[config.mk]
export PLATFORM = asap7
export DESIGN_NAME = basic_control_unit_flat
export DESIGN_NICKNAME = d
export VERILOG_FILES = /design/src/rtl/basic_control_unit_if.sv /design/src/rtl/basic_control_unit.sv /design/src/flat_wrapper.sv
export SDC_FILE = /design/constraint.sdc
export NUM_CORES = 1
export LEC_CHECK = 0
export BUFFER_PORTS_ARGS = -buffer_cell BUFx2_ASAP7_75t_R
export CAP_MARGIN = 20
export CORE_MARGIN = 1
export CORE_UTILIZATION = 25
export CORNER = TC
export CTS_CLUSTER_DIAMETER = 10
export DETAILED_ROUTE_END_ITERATION = 10
export GPL_TIMING_DRIVEN = 0
export PLACE_DENSITY = 0.54
export SLEW_MARGIN = 20
export SYNTH_ARGS = -nofsm -noshare
export SYNTH_HDL_FRONTEND = slang
export SYNTH_SLANG_ARGS = --single-unit
[constraint.sdc]
# times in ps, capacitances in fF
create_clock -name clock -period 610 [get_ports clock]
set_input_delay 122 -clock clock [delete_from_list [all_inputs] [get_ports clock]]
set_output_delay 122 -clock clock [all_outputs]
set_load 1 [all_outputs]
[src/rtl/basic_control_unit_if.sv]
`default_nettype none
// ============================================================================
// Module      : basic_control_unit_if
// Description : Status/control bundle between the hardwired control unit
//               (master) and the common-bus datapath (slave).
// Revision    : 1.0 - initial release
// ============================================================================
interface basic_control_unit_if #(
  parameter int SC_W = 4
);
  // Datapath status into the control unit
  logic [15:0]     IR_OUT;
  logic [15:0]     AC_OUT;
  logic [15:0]     DR_OUT;
  logic            OUT_E;
  logic            OUT_FGI;
  logic            OUT_FGO;
  logic            OUT_INE;

  // Register controls
  logic            LD_AR, LD_PC, LD_DR, LD_IR, LD_TR, LD_OUTR, LD_AC;
  logic            INC_AR, INC_PC, INC_DR, INC_TR, INC_AC;
  logic            CLR_AR, CLR_PC, CLR_DR, CLR_TR, CLR_AC;

  // Memory, bus and ALU controls
  logic            Read_memory, Write_memory;
  logic [2:0]      Sel;
  logic [3:0]      aluop;
  logic            Write_E;

  // Flag controls and status
  logic            SET_INE, reset_INE, reset_FGI, reset_FGO;
  logic            halted;
  logic [SC_W-1:0] sc_out;

  modport master (
    input  IR_OUT, AC_OUT, DR_OUT, OUT_E, OUT_FGI, OUT_FGO, OUT_INE,
    output LD_AR, LD_PC, LD_DR, LD_IR, LD_TR, LD_OUTR, LD_AC,
    output INC_AR, INC_PC, INC_DR, INC_TR, INC_AC,
    output CLR_AR, CLR_PC, CLR_DR, CLR_TR, CLR_AC,
    output Read_memory, Write_memory, Sel, aluop, Write_E,
    output SET_INE, reset_INE, reset_FGI, reset_FGO, halted, sc_out
  );

  modport slave (
    output IR_OUT, AC_OUT, DR_OUT, OUT_E, OUT_FGI, OUT_FGO, OUT_INE,
    input  LD_AR, LD_PC, LD_DR, LD_IR, LD_TR, LD_OUTR, LD_AC,
    input  INC_AR, INC_PC, INC_DR, INC_TR, INC_AC,
    input  CLR_AR, CLR_PC, CLR_DR, CLR_TR, CLR_AC,
    input  Read_memory, Write_memory, Sel, aluop, Write_E,
    input  SET_INE, reset_INE, reset_FGI, reset_FGO, halted, sc_out
  );
endinterface

`default_nettype wire

[src/rtl/basic_control_unit.sv]
`default_nettype none
// ============================================================================
// Module      : basic_control_unit
// Description : Hardwired control unit for the common-bus basic computer.
//               Sequences fetch / indirect / execute (and, when the macro
//               INTERRUPT_EN is defined, the interrupt cycle) from a
//               sequence counter, a halt flag and the interrupt flop R.
// Revision    : 1.0 - initial release
// ============================================================================
module basic_control_unit #(
  parameter int SC_W = 4
) (
  input  logic                 clock,
  input  logic                 reset,
  basic_control_unit_if.master bus
);

  localparam logic [SC_W-1:0] T0     = SC_W'(0);
  localparam logic [SC_W-1:0] T1     = SC_W'(1);
  localparam logic [SC_W-1:0] T2     = SC_W'(2);
  localparam logic [SC_W-1:0] T3     = SC_W'(3);
  localparam logic [SC_W-1:0] T4     = SC_W'(4);
  localparam logic [SC_W-1:0] T5     = SC_W'(5);
  localparam logic [SC_W-1:0] T6     = SC_W'(6);
  localparam logic [SC_W-1:0] SC_ONE = SC_W'(1);

  localparam logic [2:0] SEL_NONE = 3'd0;
  localparam logic [2:0] SEL_AR   = 3'd1;
  localparam logic [2:0] SEL_PC   = 3'd2;
  localparam logic [2:0] SEL_DR   = 3'd3;
  localparam logic [2:0] SEL_AC   = 3'd4;
  localparam logic [2:0] SEL_IR   = 3'd5;
  localparam logic [2:0] SEL_TR   = 3'd6;
  localparam logic [2:0] SEL_MEM  = 3'd7;

  localparam logic [3:0] ALU_AND  = 4'd0;
  localparam logic [3:0] ALU_ADD  = 4'd1;
  localparam logic [3:0] ALU_PASS = 4'd2;
  localparam logic [3:0] ALU_CMA  = 4'd3;
  localparam logic [3:0] ALU_CIR  = 4'd4;
  localparam logic [3:0] ALU_CIL  = 4'd5;
  localparam logic [3:0] ALU_INPR = 4'd6;
  localparam logic [3:0] ALU_CME  = 4'd7;
  localparam logic [3:0] ALU_CLE  = 4'd8;

  localparam logic [2:0] OP_AND = 3'd0;
  localparam logic [2:0] OP_ADD = 3'd1;
  localparam logic [2:0] OP_LDA = 3'd2;
  localparam logic [2:0] OP_STA = 3'd3;
  localparam logic [2:0] OP_BUN = 3'd4;
  localparam logic [2:0] OP_BSA = 3'd5;
  localparam logic [2:0] OP_ISZ = 3'd6;
  localparam logic [2:0] OP_RIO = 3'd7;

  logic [SC_W-1:0] sc_q, sc_d;
  logic            halted_q, halted_d;
  logic            r_q, r_d;

  logic            ind;
  logic [2:0]      op;
  logic [11:0]     b;

  assign ind = bus.IR_OUT[15];
  assign op  = bus.IR_OUT[14:12];
  assign b   = bus.IR_OUT[11:0];

  // Decode timing state, R and IR into this cycle's controls and next state
  always_comb begin
    bus.LD_AR = 1'b0;  bus.LD_PC = 1'b0;  bus.LD_DR = 1'b0;  bus.LD_IR = 1'b0;
    bus.LD_TR = 1'b0;  bus.LD_OUTR = 1'b0; bus.LD_AC = 1'b0;
    bus.INC_AR = 1'b0; bus.INC_PC = 1'b0; bus.INC_DR = 1'b0; bus.INC_TR = 1'b0;
    bus.INC_AC = 1'b0;
    bus.CLR_AR = 1'b0; bus.CLR_PC = 1'b0; bus.CLR_DR = 1'b0; bus.CLR_TR = 1'b0;
    bus.CLR_AC = 1'b0;
    bus.Read_memory = 1'b0; bus.Write_memory = 1'b0;
    bus.Sel = SEL_NONE; bus.aluop = ALU_AND; bus.Write_E = 1'b0;
    bus.SET_INE = 1'b0; bus.reset_INE = 1'b0; bus.reset_FGI = 1'b0;
    bus.reset_FGO = 1'b0;
    sc_d     = sc_q + SC_ONE;
    halted_d = halted_q;
    r_d      = r_q;

    if (halted_q) begin
      // A halted machine parks at T0 with every control idle
      sc_d = T0;
    end else if (reset) begin
      case (sc_q)
        T0: begin
          bus.Sel = SEL_PC;
          if (r_q) begin
            bus.CLR_AR = 1'b1;
            bus.LD_TR  = 1'b1;
          end else begin
            bus.LD_AR  = 1'b1;
          end
        end
        T1: begin
          if (r_q) begin
            bus.Sel = SEL_TR; bus.Write_memory = 1'b1; bus.CLR_PC = 1'b1;
          end else begin
            bus.Sel = SEL_MEM; bus.Read_memory = 1'b1;
            bus.LD_IR = 1'b1;  bus.INC_PC = 1'b1;
          end
        end
        T2: begin
          if (r_q) begin
            bus.INC_PC = 1'b1; bus.reset_INE = 1'b1;
            r_d = 1'b0;        sc_d = T0;
          end else begin
            bus.Sel = SEL_IR; bus.LD_AR = 1'b1;
          end
        end
        T3: begin
          if (op == OP_RIO) begin
            sc_d = T0;
            // Only the highest set bit of B executes
            if (!ind) begin
              if      (b[11]) bus.CLR_AC = 1'b1;
              else if (b[10]) begin bus.aluop = ALU_CLE; bus.Write_E = 1'b1; end
              else if (b[9])  begin bus.aluop = ALU_CMA; bus.LD_AC = 1'b1; end
              else if (b[8])  begin bus.aluop = ALU_CME; bus.Write_E = 1'b1; end
              else if (b[7])  begin
                bus.aluop = ALU_CIR; bus.LD_AC = 1'b1; bus.Write_E = 1'b1;
              end
              else if (b[6])  begin
                bus.aluop = ALU_CIL; bus.LD_AC = 1'b1; bus.Write_E = 1'b1;
              end
              else if (b[5])  bus.INC_AC = 1'b1;
              else if (b[4])  bus.INC_PC = ~bus.AC_OUT[15];
              else if (b[3])  bus.INC_PC = bus.AC_OUT[15];
              else if (b[2])  bus.INC_PC = (bus.AC_OUT == 16'h0000);
              else if (b[1])  bus.INC_PC = ~bus.OUT_E;
              else if (b[0])  halted_d = 1'b1;
            end else begin
              if      (b[11]) begin
                bus.aluop = ALU_INPR; bus.LD_AC = 1'b1; bus.reset_FGI = 1'b1;
              end
              else if (b[10]) begin
                bus.Sel = SEL_AC; bus.LD_OUTR = 1'b1; bus.reset_FGO = 1'b1;
              end
              else if (b[9])  bus.INC_PC = bus.OUT_FGI;
              else if (b[8])  bus.INC_PC = bus.OUT_FGO;
              else if (b[7])  bus.SET_INE = 1'b1;
              else if (b[6])  bus.reset_INE = 1'b1;
            end
          end else if (ind) begin
            // Indirect: replace the address with the word it points to
            bus.Sel = SEL_MEM; bus.Read_memory = 1'b1; bus.LD_AR = 1'b1;
          end
        end
        T4: begin
          case (op)
            OP_AND, OP_ADD, OP_LDA, OP_ISZ: begin
              bus.Sel = SEL_MEM; bus.Read_memory = 1'b1; bus.LD_DR = 1'b1;
            end
            OP_STA: begin
              bus.Sel = SEL_AC; bus.Write_memory = 1'b1; sc_d = T0;
            end
            OP_BUN: begin
              bus.Sel = SEL_IR; bus.LD_PC = 1'b1; sc_d = T0;
            end
            OP_BSA: begin
              bus.Sel = SEL_PC; bus.Write_memory = 1'b1; bus.INC_AR = 1'b1;
            end
            default: sc_d = T0;
          endcase
        end
        T5: begin
          case (op)
            OP_AND: begin bus.aluop = ALU_AND;  bus.LD_AC = 1'b1; sc_d = T0; end
            OP_ADD: begin
              bus.aluop = ALU_ADD; bus.LD_AC = 1'b1; bus.Write_E = 1'b1; sc_d = T0;
            end
            OP_LDA: begin bus.aluop = ALU_PASS; bus.LD_AC = 1'b1; sc_d = T0; end
            OP_BSA: begin bus.Sel = SEL_AR; bus.LD_PC = 1'b1; sc_d = T0; end
            OP_ISZ: bus.INC_DR = 1'b1;
            default: sc_d = T0;
          endcase
        end
        T6: begin
          sc_d = T0;
          if (op == OP_ISZ) begin
            bus.Sel = SEL_DR; bus.Write_memory = 1'b1;
            bus.INC_PC = (bus.DR_OUT == 16'h0000);
          end
        end
        // States past T6 carry no work; send them back to T0
        default: sc_d = T0;
      endcase
    end

`ifdef INTERRUPT_EN
    // Arm the interrupt cycle outside fetch when an enabled flag is raised
    if (reset && !halted_q && (sc_q != T0) && (sc_q != T1) && (sc_q != T2) &&
        bus.OUT_INE && (bus.OUT_FGI || bus.OUT_FGO)) begin
      r_d = 1'b1;
    end
`else
    r_d = 1'b0;
`endif
  end

`ifndef INTERRUPT_EN
  logic unused_ine;
  assign unused_ine = bus.OUT_INE;
`endif

  // Sequence counter, halt flag and interrupt flop; synchronous active-low reset
  always_ff @(posedge clock) begin
    if (!reset) begin
      sc_q     <= T0;
      halted_q <= 1'b0;
      r_q      <= 1'b0;
    end else begin
      sc_q     <= sc_d;
      halted_q <= halted_d;
      r_q      <= r_d;
    end
  end

  assign bus.halted = halted_q;
  assign bus.sc_out = sc_q;

endmodule

`default_nettype wire
[src/flat_wrapper.sv]
// flat-port wrapper written by rule: the top's interface ports become plain ports
module basic_control_unit_flat 
#(
  parameter int SC_W = 4
)
  (clock, reset, bus_IR_OUT, bus_AC_OUT, bus_DR_OUT, bus_OUT_E, bus_OUT_FGI, bus_OUT_FGO, bus_OUT_INE, bus_LD_AR, bus_LD_PC, bus_LD_DR, bus_LD_IR, bus_LD_TR, bus_LD_OUTR, bus_LD_AC, bus_INC_AR, bus_INC_PC, bus_INC_DR, bus_INC_TR, bus_INC_AC, bus_CLR_AR, bus_CLR_PC, bus_CLR_DR, bus_CLR_TR, bus_CLR_AC, bus_Read_memory, bus_Write_memory, bus_Sel, bus_aluop, bus_Write_E, bus_SET_INE, bus_reset_INE, bus_reset_FGI, bus_reset_FGO, bus_halted, bus_sc_out);
  basic_control_unit_if #(.SC_W(SC_W)) bus_i ();
  input  logic clock;
  input  logic reset;
  input wire logic [$bits(bus_i.IR_OUT)-1:0] bus_IR_OUT;
  input wire logic [$bits(bus_i.AC_OUT)-1:0] bus_AC_OUT;
  input wire logic [$bits(bus_i.DR_OUT)-1:0] bus_DR_OUT;
  input wire logic [$bits(bus_i.OUT_E)-1:0] bus_OUT_E;
  input wire logic [$bits(bus_i.OUT_FGI)-1:0] bus_OUT_FGI;
  input wire logic [$bits(bus_i.OUT_FGO)-1:0] bus_OUT_FGO;
  input wire logic [$bits(bus_i.OUT_INE)-1:0] bus_OUT_INE;
  output wire logic [$bits(bus_i.LD_AR)-1:0] bus_LD_AR;
  output wire logic [$bits(bus_i.LD_PC)-1:0] bus_LD_PC;
  output wire logic [$bits(bus_i.LD_DR)-1:0] bus_LD_DR;
  output wire logic [$bits(bus_i.LD_IR)-1:0] bus_LD_IR;
  output wire logic [$bits(bus_i.LD_TR)-1:0] bus_LD_TR;
  output wire logic [$bits(bus_i.LD_OUTR)-1:0] bus_LD_OUTR;
  output wire logic [$bits(bus_i.LD_AC)-1:0] bus_LD_AC;
  output wire logic [$bits(bus_i.INC_AR)-1:0] bus_INC_AR;
  output wire logic [$bits(bus_i.INC_PC)-1:0] bus_INC_PC;
  output wire logic [$bits(bus_i.INC_DR)-1:0] bus_INC_DR;
  output wire logic [$bits(bus_i.INC_TR)-1:0] bus_INC_TR;
  output wire logic [$bits(bus_i.INC_AC)-1:0] bus_INC_AC;
  output wire logic [$bits(bus_i.CLR_AR)-1:0] bus_CLR_AR;
  output wire logic [$bits(bus_i.CLR_PC)-1:0] bus_CLR_PC;
  output wire logic [$bits(bus_i.CLR_DR)-1:0] bus_CLR_DR;
  output wire logic [$bits(bus_i.CLR_TR)-1:0] bus_CLR_TR;
  output wire logic [$bits(bus_i.CLR_AC)-1:0] bus_CLR_AC;
  output wire logic [$bits(bus_i.Read_memory)-1:0] bus_Read_memory;
  output wire logic [$bits(bus_i.Write_memory)-1:0] bus_Write_memory;
  output wire logic [$bits(bus_i.Sel)-1:0] bus_Sel;
  output wire logic [$bits(bus_i.aluop)-1:0] bus_aluop;
  output wire logic [$bits(bus_i.Write_E)-1:0] bus_Write_E;
  output wire logic [$bits(bus_i.SET_INE)-1:0] bus_SET_INE;
  output wire logic [$bits(bus_i.reset_INE)-1:0] bus_reset_INE;
  output wire logic [$bits(bus_i.reset_FGI)-1:0] bus_reset_FGI;
  output wire logic [$bits(bus_i.reset_FGO)-1:0] bus_reset_FGO;
  output wire logic [$bits(bus_i.halted)-1:0] bus_halted;
  output wire logic [$bits(bus_i.sc_out)-1:0] bus_sc_out;
  assign bus_i.IR_OUT = bus_IR_OUT;
  assign bus_i.AC_OUT = bus_AC_OUT;
  assign bus_i.DR_OUT = bus_DR_OUT;
  assign bus_i.OUT_E = bus_OUT_E;
  assign bus_i.OUT_FGI = bus_OUT_FGI;
  assign bus_i.OUT_FGO = bus_OUT_FGO;
  assign bus_i.OUT_INE = bus_OUT_INE;
  assign bus_LD_AR = bus_i.LD_AR;
  assign bus_LD_PC = bus_i.LD_PC;
  assign bus_LD_DR = bus_i.LD_DR;
  assign bus_LD_IR = bus_i.LD_IR;
  assign bus_LD_TR = bus_i.LD_TR;
  assign bus_LD_OUTR = bus_i.LD_OUTR;
  assign bus_LD_AC = bus_i.LD_AC;
  assign bus_INC_AR = bus_i.INC_AR;
  assign bus_INC_PC = bus_i.INC_PC;
  assign bus_INC_DR = bus_i.INC_DR;
  assign bus_INC_TR = bus_i.INC_TR;
  assign bus_INC_AC = bus_i.INC_AC;
  assign bus_CLR_AR = bus_i.CLR_AR;
  assign bus_CLR_PC = bus_i.CLR_PC;
  assign bus_CLR_DR = bus_i.CLR_DR;
  assign bus_CLR_TR = bus_i.CLR_TR;
  assign bus_CLR_AC = bus_i.CLR_AC;
  assign bus_Read_memory = bus_i.Read_memory;
  assign bus_Write_memory = bus_i.Write_memory;
  assign bus_Sel = bus_i.Sel;
  assign bus_aluop = bus_i.aluop;
  assign bus_Write_E = bus_i.Write_E;
  assign bus_SET_INE = bus_i.SET_INE;
  assign bus_reset_INE = bus_i.reset_INE;
  assign bus_reset_FGI = bus_i.reset_FGI;
  assign bus_reset_FGO = bus_i.reset_FGO;
  assign bus_halted = bus_i.halted;
  assign bus_sc_out = bus_i.sc_out;
  basic_control_unit #(.SC_W(SC_W)) u_core (.clock(clock), .reset(reset), .bus(bus_i));
endmodule
==> results.cfg <==
[place]
hpwl_um = 422
io_buffer_count = 77
gp_congestion = 0.508
dp_cells = 301

[layout]
area_growth_pct = 49.7
fill_cells = 383
finalNonFillerCells = 304
finalNetCount = 302
antennaDiodeCount = 0
layout-drive-gt1-share = 0.569

[synthesis]
synth_common_cells = 18 x INVx1, 15 x OA21x2, 13 x BUFx2
yosysSeqAreaShare = 0.0744
ys.flop_type = DFFHQNx1
ys_ff_latch = 4
synthArstFlopShare = 0
synthCells = 160
yosys_warnings = 1
avgSynthCellArea_um2 = 0.0980
syn-cell-area_um2 = 15.7
yosysUniqueCellTypes = 34
synth.most_common_cell = INVx1
synth_top_cell_by_area = OA21x2
synth_top_area_share = 0.0977
synth_area_leaders = OA21x2 9.8%, DFFHQNx1 7.4%, AND3x1 6.7%, OR4x1 6.5%, NOR2x1 6.1%

[worst_setup_path]
endpoint_kind = primary output
worstSetupStartpointType = input pin
crit_path_max_fanout = 3
regToRegSetupSlack_ps = 369
cp.required_ps = 488
crit_start = bus_AC_OUT[15]
rr_worst_depth = 5
cp.arrival_ps = 344
crit_type = in -> out
reg2reg_to = u_core.bus.sc_out[1]
r2r_start = u_core.bus.sc_out[1]

[detailed_routing]
ant_nets = 0
wl_per_cell_um = 1.61
routed_wl_um = 488
top_layer_used = M5
wirelength_m2_um = 186
first_pass_iters = 2
num_vias = 1773
drt_iter0_drc = 51
drc = 0
route.m3.wl_um = 204
viasPerCell = 5.83
m4_length_um = 47

[cts]
cts.sinks = 4
cts_htree_levels = 1
cts_buffers = 3
cts_hold_buf = 0
clockBufferDepth = 2
cts-root-buf = BUFx2
path_clk_slew_ps = 11
cts_resized = 0
clock_latency_ps = 35
cts_tree = done
post-cts-setup-buffers = 0

[power]
power.leakage_nw = 21.7
intPower_mw = 0.0286
peakVddDrop_v = 0.000351
switching_share = 0.363
p_switching_mw = 0.0163
clockPowerShare = 0.183
power_frac_comb = 0.620
p_seq_frac = 0.197
pwr_density_cell_mw_per_mm2 = 1910

[floorplan]
io_pins = 90
fp.dieW_um = 9.92
core_um2 = 61.7
fp.dieH_um = 9.92
start_util = 0.254
num_rows = 29
dieArea_um2 = 98.3

[min_path]
holdPathStages = 2
worstHoldStart = u_core.bus.halted
hold_class = reg -> reg
min_to = u_core.bus.halted

[sta]
grt_setup_unrepaired = no
fin_crit_sh = 0.764
fmax_ghz = 2.15
final.min_clock_period_ps = 466
setup_viol = 0
hold_viol = 0
tns_ps = 0
slew_viol_final = 0
worst_pin_slew_ps = 51.4
max-slew-margin-rel = 0.839
finClkSkew_ps = 1.41

[global_routing]
grt.total_usage = 0.0582
grt_pass1_vias = 1762
grt_max_degree = 11
grt_pass1_wl_um = 756
overflow = 0

[status]
outcome = finished clean

[job]
max_cap_viol_count = 0
## power groups by stage
| stage | Sequential (mW) | Combinational [mW] | Clock [mW] |
|---|---|---|---|
| after floorplan | 0.00893 | 0.0180 | 0 |
| after global placement | 0.00899 | 0.0278 | 0 |
| after detailed placement | 0.00898 | 0.0279 | 0 |
| after CTS | 0.00883 | 0.0279 | 0.00835 |
| after global routing | 0.00885 | 0.0292 | 0.00862 |
| final | 0.00883 | 0.0279 | 0.00824 |
## per-layer routing
layer  up-vias  global-route usage
M3         119               0.102
M7           -                   0
M6           0                   0
M2         865               0.125
M4          57              0.0240
M5           0              0.0362
M1         732                   -
## worst max path at each step
stage | end | slack, ps
floorplan | bus_reset_FGO | 187
global placement | bus_INC_PC | 143
detailed placement | bus_INC_PC | 143
CTS | bus_INC_PC | 143
global route | bus_INC_PC | 137
finish | bus_INC_PC | 144
## layout make-up
class	count	area, um2	area share
Buffer	18	1.62	0.0690
Clock buffer	3	0.219	0.00932
Inverter	19	0.860	0.0367
Multi-Input combinational cell	118	12.0	0.511
Sequential cell	4	1.17	0.0497
Tap cell	58	1.69	0.0721
Tie cell	7	0.306	0.0131
Timing Repair Buffer	77	5.61	0.239
## state kept, by name (all words and copies together) (netlist names)
name	flops
u_core.bus.halted	1
u_core.bus.sc_out	3
## logic make-up after synthesis
kind of cell,Yosys count,share of synthesized area
AOI/OAI and AO/OA,34,0.243
xor gates and xnor gates,3,0.0307
buffers and inverters,37,0.158
DFF,4,0.0744
other,1,0.00279
and+or+nand+nor,81,0.491
## placed cells by master (no fill, tap or decap), drive strengths merged
| cell | n |
|---|---|
| AND2 | 10 |
| AND3 | 12 |
| AND4 | 7 |
| AND5 | 2 |
| AO21 | 9 |
| AO221 | 1 |
| AO31 | 1 |
| AO32 | 1 |
| AOI21 | 3 |
| AOI221 | 1 |
| BUF | 98 |
| DFFHQN | 4 |
| INV | 19 |
| NAND2 | 8 |
| NOR2 | 11 |
| NOR3 | 1 |
| OA21 | 15 |
| OA211 | 1 |
| OA22 | 1 |
| OA33 | 1 |
| OR2 | 4 |
| OR3 | 11 |
| OR4 | 10 |
| OR5 | 5 |
| TIELO | 7 |
| XNOR2 | 1 |
| XOR2 | 2 |
## worst max-delay path: stages
cell      delay, ps
BUFx2            19
OR4x1            40
OR5x1            46
OR5x2            57
AO31x2           23
AOI221x1         13
BUFx2            23
## through the flow
stage | hold slack (ps) | worst slack (ps) | power (mW) | utilization | instance area [um2]
2_1_floorplan | 80.1 | 187 | 0.0270 | - | 15.9
3_5_place_dp | 79.6 | 143 | 0.0368 | 0.376 | 23.2
4_1_cts | 81.1 | 143 | 0.0451 | 0.380 | 23.5
6_report | 82.3 | 144 | 0.0449 | 0.380 | 23.5
3_3_place_gp | 79.2 | 143 | 0.0368 | 0.376 | 23.2
5_1_grt | 83.4 | 137 | 0.0467 | 0.380 | 23.5
(Power assumes the default switching activity.)
